File: src/rtl/st1_ifid_skid_reg.sv
// IF/ID pipeline register: 2-entry skid buffer between fetch and decode.
// Opcode, immediate field and extension select are decoded on capture and held in flops.
module st1_ifid_skid_reg #(
  parameter int DATA_W = 16,
  parameter int PC_W   = 16,
  parameter int CNT_W  = 8
) (
  input  logic              clk,
  input  logic              rst,
  input  logic              in_valid,
  output logic              in_ready,
  input  logic [DATA_W-1:0] in_instr,
  input  logic [PC_W-1:0]   in_pc,
  input  logic              flush,
  output logic              out_valid,
  input  logic              out_ready,
  output logic [DATA_W-1:0] out_instr,
  output logic [PC_W-1:0]   out_pc,
  output logic [3:0]        opcode,
  output logic [11:0]       origInstruction,
  output logic [1:0]        SE_Sel,
  output logic [1:0]        occupancy,
  output logic [CNT_W-1:0]  flush_count
);

  function automatic logic [1:0] se_sel_f(input logic [3:0] op);
    logic [1:0] sel;
    case (op)
      4'h0, 4'h1, 4'h2, 4'h3: sel = 2'b00;
      4'h4, 4'h5, 4'h6, 4'h7: sel = 2'b01;
      4'h8, 4'h9, 4'hA, 4'hB: sel = 2'b10;
      default:                sel = 2'b11;
    endcase
    return sel;
  endfunction

  // Main entry (drives out_*) and skid entry.
  logic              m_valid_q, m_valid_d;
  logic [DATA_W-1:0] m_instr_q, m_instr_d;
  logic [PC_W-1:0]   m_pc_q,    m_pc_d;
  logic [3:0]        m_opc_q,   m_opc_d;
  logic [11:0]       m_fld_q,   m_fld_d;
  logic [1:0]        m_sel_q,   m_sel_d;

  logic              s_valid_q, s_valid_d;
  logic [DATA_W-1:0] s_instr_q, s_instr_d;
  logic [PC_W-1:0]   s_pc_q,    s_pc_d;
  logic [3:0]        s_opc_q,   s_opc_d;
  logic [11:0]       s_fld_q,   s_fld_d;
  logic [1:0]        s_sel_q,   s_sel_d;

  logic [1:0]        occ_q,     occ_d;
  logic [CNT_W-1:0]  fcnt_q,    fcnt_d;

  logic              accept_s;
  logic              fire_s;
  logic [3:0]        in_opc_s;
  logic [11:0]       in_fld_s;
  logic [1:0]        in_sel_s;

  assign in_opc_s = in_instr[DATA_W-1 -: 4];
  assign in_fld_s = in_instr[11:0];
  assign in_sel_s = se_sel_f(in_opc_s);

  assign accept_s = in_valid & ~s_valid_q;
  assign fire_s   = m_valid_q & out_ready;

  // Next-state selection: flush, then fill/drain of the two entries.
  always_comb begin
    m_valid_d = m_valid_q;
    m_instr_d = m_instr_q;
    m_pc_d    = m_pc_q;
    m_opc_d   = m_opc_q;
    m_fld_d   = m_fld_q;
    m_sel_d   = m_sel_q;
    s_valid_d = s_valid_q;
    s_instr_d = s_instr_q;
    s_pc_d    = s_pc_q;
    s_opc_d   = s_opc_q;
    s_fld_d   = s_fld_q;
    s_sel_d   = s_sel_q;
    fcnt_d    = fcnt_q;

    if (flush) begin
      m_valid_d = 1'b0;
      s_valid_d = 1'b0;
      if ((m_valid_q | s_valid_q | accept_s) && (fcnt_q != {CNT_W{1'b1}})) begin
        fcnt_d = fcnt_q + {{(CNT_W-1){1'b0}}, 1'b1};
      end else begin
        fcnt_d = fcnt_q;
      end
    end else if (!m_valid_q) begin
      if (accept_s) begin
        m_valid_d = 1'b1;
        m_instr_d = in_instr;
        m_pc_d    = in_pc;
        m_opc_d   = in_opc_s;
        m_fld_d   = in_fld_s;
        m_sel_d   = in_sel_s;
      end else begin
        m_valid_d = 1'b0;
      end
    end else if (fire_s) begin
      if (s_valid_q) begin
        // Skid word moves up; in_ready was low so nothing new can arrive.
        m_valid_d = 1'b1;
        m_instr_d = s_instr_q;
        m_pc_d    = s_pc_q;
        m_opc_d   = s_opc_q;
        m_fld_d   = s_fld_q;
        m_sel_d   = s_sel_q;
        s_valid_d = 1'b0;
      end else if (accept_s) begin
        m_valid_d = 1'b1;
        m_instr_d = in_instr;
        m_pc_d    = in_pc;
        m_opc_d   = in_opc_s;
        m_fld_d   = in_fld_s;
        m_sel_d   = in_sel_s;
      end else begin
        m_valid_d = 1'b0;
      end
    end else if (accept_s) begin
      s_valid_d = 1'b1;
      s_instr_d = in_instr;
      s_pc_d    = in_pc;
      s_opc_d   = in_opc_s;
      s_fld_d   = in_fld_s;
      s_sel_d   = in_sel_s;
    end else begin
      m_valid_d = m_valid_q;
      s_valid_d = s_valid_q;
    end

    occ_d = {1'b0, m_valid_d} + {1'b0, s_valid_d};
  end

  // State registers with synchronous reset.
  always_ff @(posedge clk) begin
    if (rst) begin
      m_valid_q <= 1'b0;
      m_instr_q <= {DATA_W{1'b0}};
      m_pc_q    <= {PC_W{1'b0}};
      m_opc_q   <= 4'h0;
      m_fld_q   <= 12'h000;
      m_sel_q   <= 2'b00;
      s_valid_q <= 1'b0;
      s_instr_q <= {DATA_W{1'b0}};
      s_pc_q    <= {PC_W{1'b0}};
      s_opc_q   <= 4'h0;
      s_fld_q   <= 12'h000;
      s_sel_q   <= 2'b00;
      occ_q     <= 2'b00;
      fcnt_q    <= {CNT_W{1'b0}};
    end else begin
      m_valid_q <= m_valid_d;
      m_instr_q <= m_instr_d;
      m_pc_q    <= m_pc_d;
      m_opc_q   <= m_opc_d;
      m_fld_q   <= m_fld_d;
      m_sel_q   <= m_sel_d;
      s_valid_q <= s_valid_d;
      s_instr_q <= s_instr_d;
      s_pc_q    <= s_pc_d;
      s_opc_q   <= s_opc_d;
      s_fld_q   <= s_fld_d;
      s_sel_q   <= s_sel_d;
      occ_q     <= occ_d;
      fcnt_q    <= fcnt_d;
    end
  end

  assign in_ready        = ~s_valid_q;
  assign out_valid       = m_valid_q;
  assign out_instr       = m_instr_q;
  assign out_pc          = m_pc_q;
  assign opcode          = m_opc_q;
  assign origInstruction = m_fld_q;
  assign SE_Sel          = m_sel_q;
  assign occupancy       = occ_q;
  assign flush_count     = fcnt_q;

endmodule
File: config.mk
export PLATFORM = ihp-sg13g2
export DESIGN_NAME = st1_ifid_skid_reg
export DESIGN_NICKNAME = d
export VERILOG_FILES = /design/src/rtl/st1_ifid_skid_reg.sv
export SDC_FILE = /design/constraint.sdc
export NUM_CORES = 1
export LEC_CHECK = 0
export ABC_AREA = 1
export BUFFER_PORTS_ARGS = -buffer_cell sg13g2_buf_2
export CELL_PAD_IN_SITES_DETAIL_PLACEMENT = 0
export CELL_PAD_IN_SITES_GLOBAL_PLACEMENT = 1
export CORE_MARGIN = 24
export CORE_UTILIZATION = 32
export CTS_CLUSTER_DIAMETER = 80
export CTS_CLUSTER_SIZE = 5
export DETAILED_ROUTE_END_ITERATION = 10
export GPL_ROUTABILITY_DRIVEN = 0
export PLACE_DENSITY_LB_ADDON = 0.1
export SYNTH_ARGS = -nofsm -noshare
export SYNTH_HDL_FRONTEND = slang
export SYNTH_SLANG_ARGS = --single-unit
File: constraint.sdc
create_clock -name clk -period 2.1 [get_ports clk]
set_input_delay 0.21 -clock clk [delete_from_list [all_inputs] [get_ports clk]]
set_output_delay 0.21 -clock clk [all_outputs]
set_load 0.01 [all_outputs]
# [Yosys cells after proc, flatten, opt, wreduce, memory -nomap -nowiden]
# Memory sizes are Yosys's and may differ from the RTL's.
# Index checks and enable logic that the tools add are counted.
[op_classes] div=0 n_reduce_logical=4 bitwise_logic=7 order_cmp=0 multipliers=0 add_sub_neg=2 shifts=0 eq_ne=2 mux=29
[op_table] op="16-bit two-way mux" n=8
[op_table] op="12-bit two-way mux" n=4
[op_table] op="4-bit two-way mux" n=4
[op_table] op="1-bit two-way mux" n=9
[op_table] op="8-bit by 1-bit adder with 8-bit output, second input constant" n=1
[op_table] op="2-bit two-way mux" n=4
[op_table] op="8-bit inequality test, second input constant" n=1
[op_table] op="2-bit AND reduction" n=2
[op_table] op="4-bit AND reduction" n=1
[op_table] op="1-bit inverter" n=3
[op_table] op="1-bit by 1-bit adder with 2-bit output" n=1
[op_table] op="1-bit AND" n=2
[op_table] op="2-bit by 1-bit inequality test with 1-bit output, second input constant" n=1
[op_table] op="1-bit bitwise OR" n=2
[op_table] op="1-bit logical AND" n=1
[totals] mem_bits_rw=0 memories=1 latchBits=0 ff_bits=112 out_inout_bits=62 in_bits=37 mem_bits_ro=32 word_cells=59
[mem_list] memory="(no name shown)" words=16 width=2 read_ports=1 rd_ports_with_merged_regs=0 write_ports=0 line_no="28" rtl="case (op)"

# [Longest topological paths before layout]
[depth] ltp_word=8 ltp_mapped=9 depth_no_buf=7

# [Least setup slack after synthesis]
# OpenSTA, ideal clock, no wires.
[synth_path] path_type="register -> register" from="reg fcnt_q[0], in the netlist flush_count[0]" to="reg fcnt_q[0], in the netlist flush_count[0]" t_required_ns=1.981 arrival_ns=0.899 path_slack_ns=1.082 n_path_buf=1 stages_incl_launch_ff=9 period_less_slack_ns=1.018 path_cell_list="dfrbpq_1 -> nand3_1 -> nor3_2 -> nand4_1 -> buf_2 -> nand2_2 -> inv_1 -> nor2_1 -> nor2_1"
[synth_via] elab_chain_cells=3 elab_cells_between_ends=4 cone_classes="1 x add/sub; 1 x eq/ne; 2 x reduce/logical"
[synth_rtl] item="start, declared" line_no="53" rtl="logic [CNT_W-1:0] fcnt_q, fcnt_d;"
[synth_rtl] item="start signal, assigned" line_no="154" rtl="fcnt_q <= {CNT_W{1'b0}};"
[synth_rtl] item="start signal, assigned" line_no="169" rtl="fcnt_q <= fcnt_d;"
[synth_rtl] item="branches (longest 3 deep; another with 8-bit by 1-bit adder with 8-bit output)"
# Several ways; the timed one is not identified.
# A chain may end at the register's enable or synchronous reset.

# [Worst setup path in the final report]
[layout_path] from="reg fcnt_q[0], in the netlist flush_count[0]" to="reg fcnt_q[1], in the netlist flush_count[1]"
# The elaborated chain is that of the path after synthesis.

==> summary.txt <==
Worst setup path
  – Cell repeated most along the worst path: nor2_1
  – CP startpoint: flush_count[0]
  – Crit path max fanout: 8
  – Crit path cell chain: nand3_1 > nor3_2 > nand4_1 > nand2_2 > inv_1 > nor2_1 > nor2_1
  – Startpoint types: register
  – Critical path type: register to register
  – Critical Path Sink Type: register
  – Crit path arrival time: 1.57 ns
  – FF-to-FF Start: flush_count[0]
  – Slowest CP cell: nand4_1
  – Crit path required time: 2.29 ns
  – Bufs and invs on worst path: 1
  – Crit-path leading delay family: simple AND/OR/NAND/NOR gates
  – Critical Path Max Stage Delay: ~0.38 ns

Run status
  – Failing checks: fanout limit
  – Status: finished with violations

Clocking
  – Post_cts resized: 0
  – Total setup buffers inserted after CTS: 0
  – CTS max path bufs: 2
  – CTS tree: built
  – Skew-Pair Late Insertion Delay: 0.31 ns
  – Clk pin slew, worst setup/hold paths: 0.03 ns
  – Hold_buf cts: 0
  – Clock sink count: between 90 and 100
  – H-tree depth: 4
  – TritonCTS Buffers: 17
  – Root Driver: buf_8

Drt
  – 1st-iter DRT viols: 108
  – Vias per std cell: 5.28
  – Via Count: approximately 3800
  – Antenna Nets Post-Route: 0
  – Total routed wirelength: 17900 um
  – Wire per inst: about 25 um
  – TritonRoute pass-1 iters: 4
  – DRC viols: 0

Global routing
  – Largest net degree at the start of global routing: 17
  – Routing usage on Metal3: about 9%
  – Total GRT Usage: approximately 5.8%
  – Metal2 Use GR: about 15%
  – Global-route wire length before repair: roughly 27000 um
  – Initial antenna violation count: 0
  – Grt peak-use layer: Metal2
  – Number of global-route vias before repair: 3997
  – Metal4 usage: 0%
  – GRT overflow: 0

Layout
  – Area grow syn2layout: 29.6%
  – # fillers: 1597
  – Net count reported at finish: 752
  – Share of cells above drive strength 1: 17.8%
  – Diodes inserted: 0

Logic synthesis
  – Mapped Avg Cell Area: 16.1 um^2
  – YS warnings: 1
  – Post-synthesis sequential area ratio: ~58%
  – Number of synthesized register bits: 94
  – Gate Count Post-Synth: about 500
  – Synth Cell Area: 7960 um^2
  – Post-synth cell types: 24

Timing
  – Tightest Pin Transition: 0.413 ns
  – Slew Viols, Final: 0
  – Final-report hold violation count: 0
  – Final setup vio count: 0
  – Clk_skew: 0.0114 ns
  – TNS Setup: 0 ns
  – Final Cycle Share: 65.8%
  – Slew headroom: 83.5%
  – RSZ-0062 raised after global routing: false
  – Tmin final: 1.38 ns
  – Peak Freq: approximately 720 MHz
  – Max-fanout violation count: 1

Power
  – Worst VDD drop: 8740 uV
  – Pwr Density: 432 nW/um^2
  – Design Power: 4.46 mW
  – Leakage: 914 nW

Floorplan
  – Die Area: 42300 um^2
  – TAP cells: 0
  – Ports: 99
  – Die Width: a little over 200 um
  – Die Y: 206 um
  – Std cell rows: 41
  – Core area: 24400 um^2
  – Starting Density: 32.6%

Min path
  – Min-delay src: rst
  – HP Class: input port to register

Place
  – Placed wire-length estimate: around 14000 um
  – Port buffer count: just under 100

Flow run
  – Max-capacitance violation count: 0
[cells by family after synthesis]
group	count (synthesis)	share of synthesized area [%]
simple gates	125	12.3
flops	94	57.8
other cells	1	0.0912
buf+inv	96	7.93
compound gates	175	21.1
xor+xnor	4	0.729
[Yosys cell counts]
cell type / count / area [um^2]
a21oi_1: 92 / 835
a21oi_2: 1 / 14.5
a221oi_1: 16 / 232
and2_1: 1 / 9.07
buf_1: 18 / 131
buf_2: 7 / 63.5
buf_4: 5 / 72.6
dfrbpq_1: 94 / 4600
inv_1: 63 / 343
inv_2: 3 / 21.8
nand2_1: 70 / 508
nand2_2: 1 / 10.9
nand2b_1: 11 / 99.8
nand3_1: 8 / 72.6
nand4_1: 1 / 10.9
nor2_1: 26 / 189
nor2_2: 3 / 32.7
nor2b_1: 1 / 9.07
nor3_1: 1 / 9.07
nor3_2: 1 / 16.3
o21ai_1: 66 / 599
or3_1: 1 / 12.7
tiehi: 1 / 7.26
xnor2_1: 4 / 58.1
[flip-flops by register name, indices dropped and copies added (netlist names)]
name and count:
occupancy 2, s_instr_q 16, out_instr 16, SE_Sel 2
out_pc 16, out_valid 1, origInstruction 12, s_pc_q 16
s_valid_q 1, opcode 4, flush_count 8
[per-layer routing]
layer	routed length, um	up-vias	share of wire (%)
Metal5	0	-	0
Metal4	109	0	0.61
Metal3	7820	40	44
Metal2	9950	1672	56
Metal1	-	2060	-
[path summary, 6_finish.rpt]
kind / end / slack [ns] / depth (start not counted)
hold reg to reg: s_pc_q[3] / 0.29 / 2
setup reg to reg: flush_count[1] / 0.72 / 7
setup / recovery: flush_count[1] / 0.72 / 7
hold / removal: out_pc[1] / 0.07 / 2
[layout by cell type (no fill, tap or decap), types with 16 or more instances in the layout]
cell type    n
a21oi_1     92
inv_1       65
a221oi_1    16
dfrbpq_1    94
nor2_1      26
tiehi       94
buf_1       37
o21ai_1     66
buf_2      101
buf_16      16
nand2_1     70
[worst register-to-register path, delay by kind of cell, from the launching register on]
| family | cells | stage delay (ns) |
|---|---|---|
| AND/OR/NAND/NOR | 6 | 0.95 |
| flip-flops | 1 | 0.26 |
| buffers and inverters | 1 | 0.06 |
[report_power, final]
group          internal [mW]  switching, mW
Clock                   1.14          0.546
Combinational         0.0920          0.154
Sequential              2.50         0.0227
Total                   3.74          0.722
[area by class of cell]
cell class                      count  area, um^2  share of cell area, %
Clock buffer                       17         749                   7.26
Clock inverter                      2        10.9                  0.106
Inverter                           66         365                   3.54
Multi-Input combinational cell    304        2720                   26.3
Sequential cell                    94        4600                   44.6
Tie cell                           94         682                   6.61
Timing Repair Buffer              138        1180                   11.5
[through the flow]
step	std cells	instance area, um^2	setup WS, ns	hold WS (ns)	utilization (%)
global placement	696	9550	0.709	0.278	39.2
floorplan	588	8640	1.08	0.267	-
finish	715	10300	0.719	0.0699	42.3
CTS	715	10300	0.701	0.0539	42.3
detailed placement	696	9550	0.640	0.280	39.2
global route	715	10300	0.530	0.0527	42.3
Power figures use the tool's default switching activity.
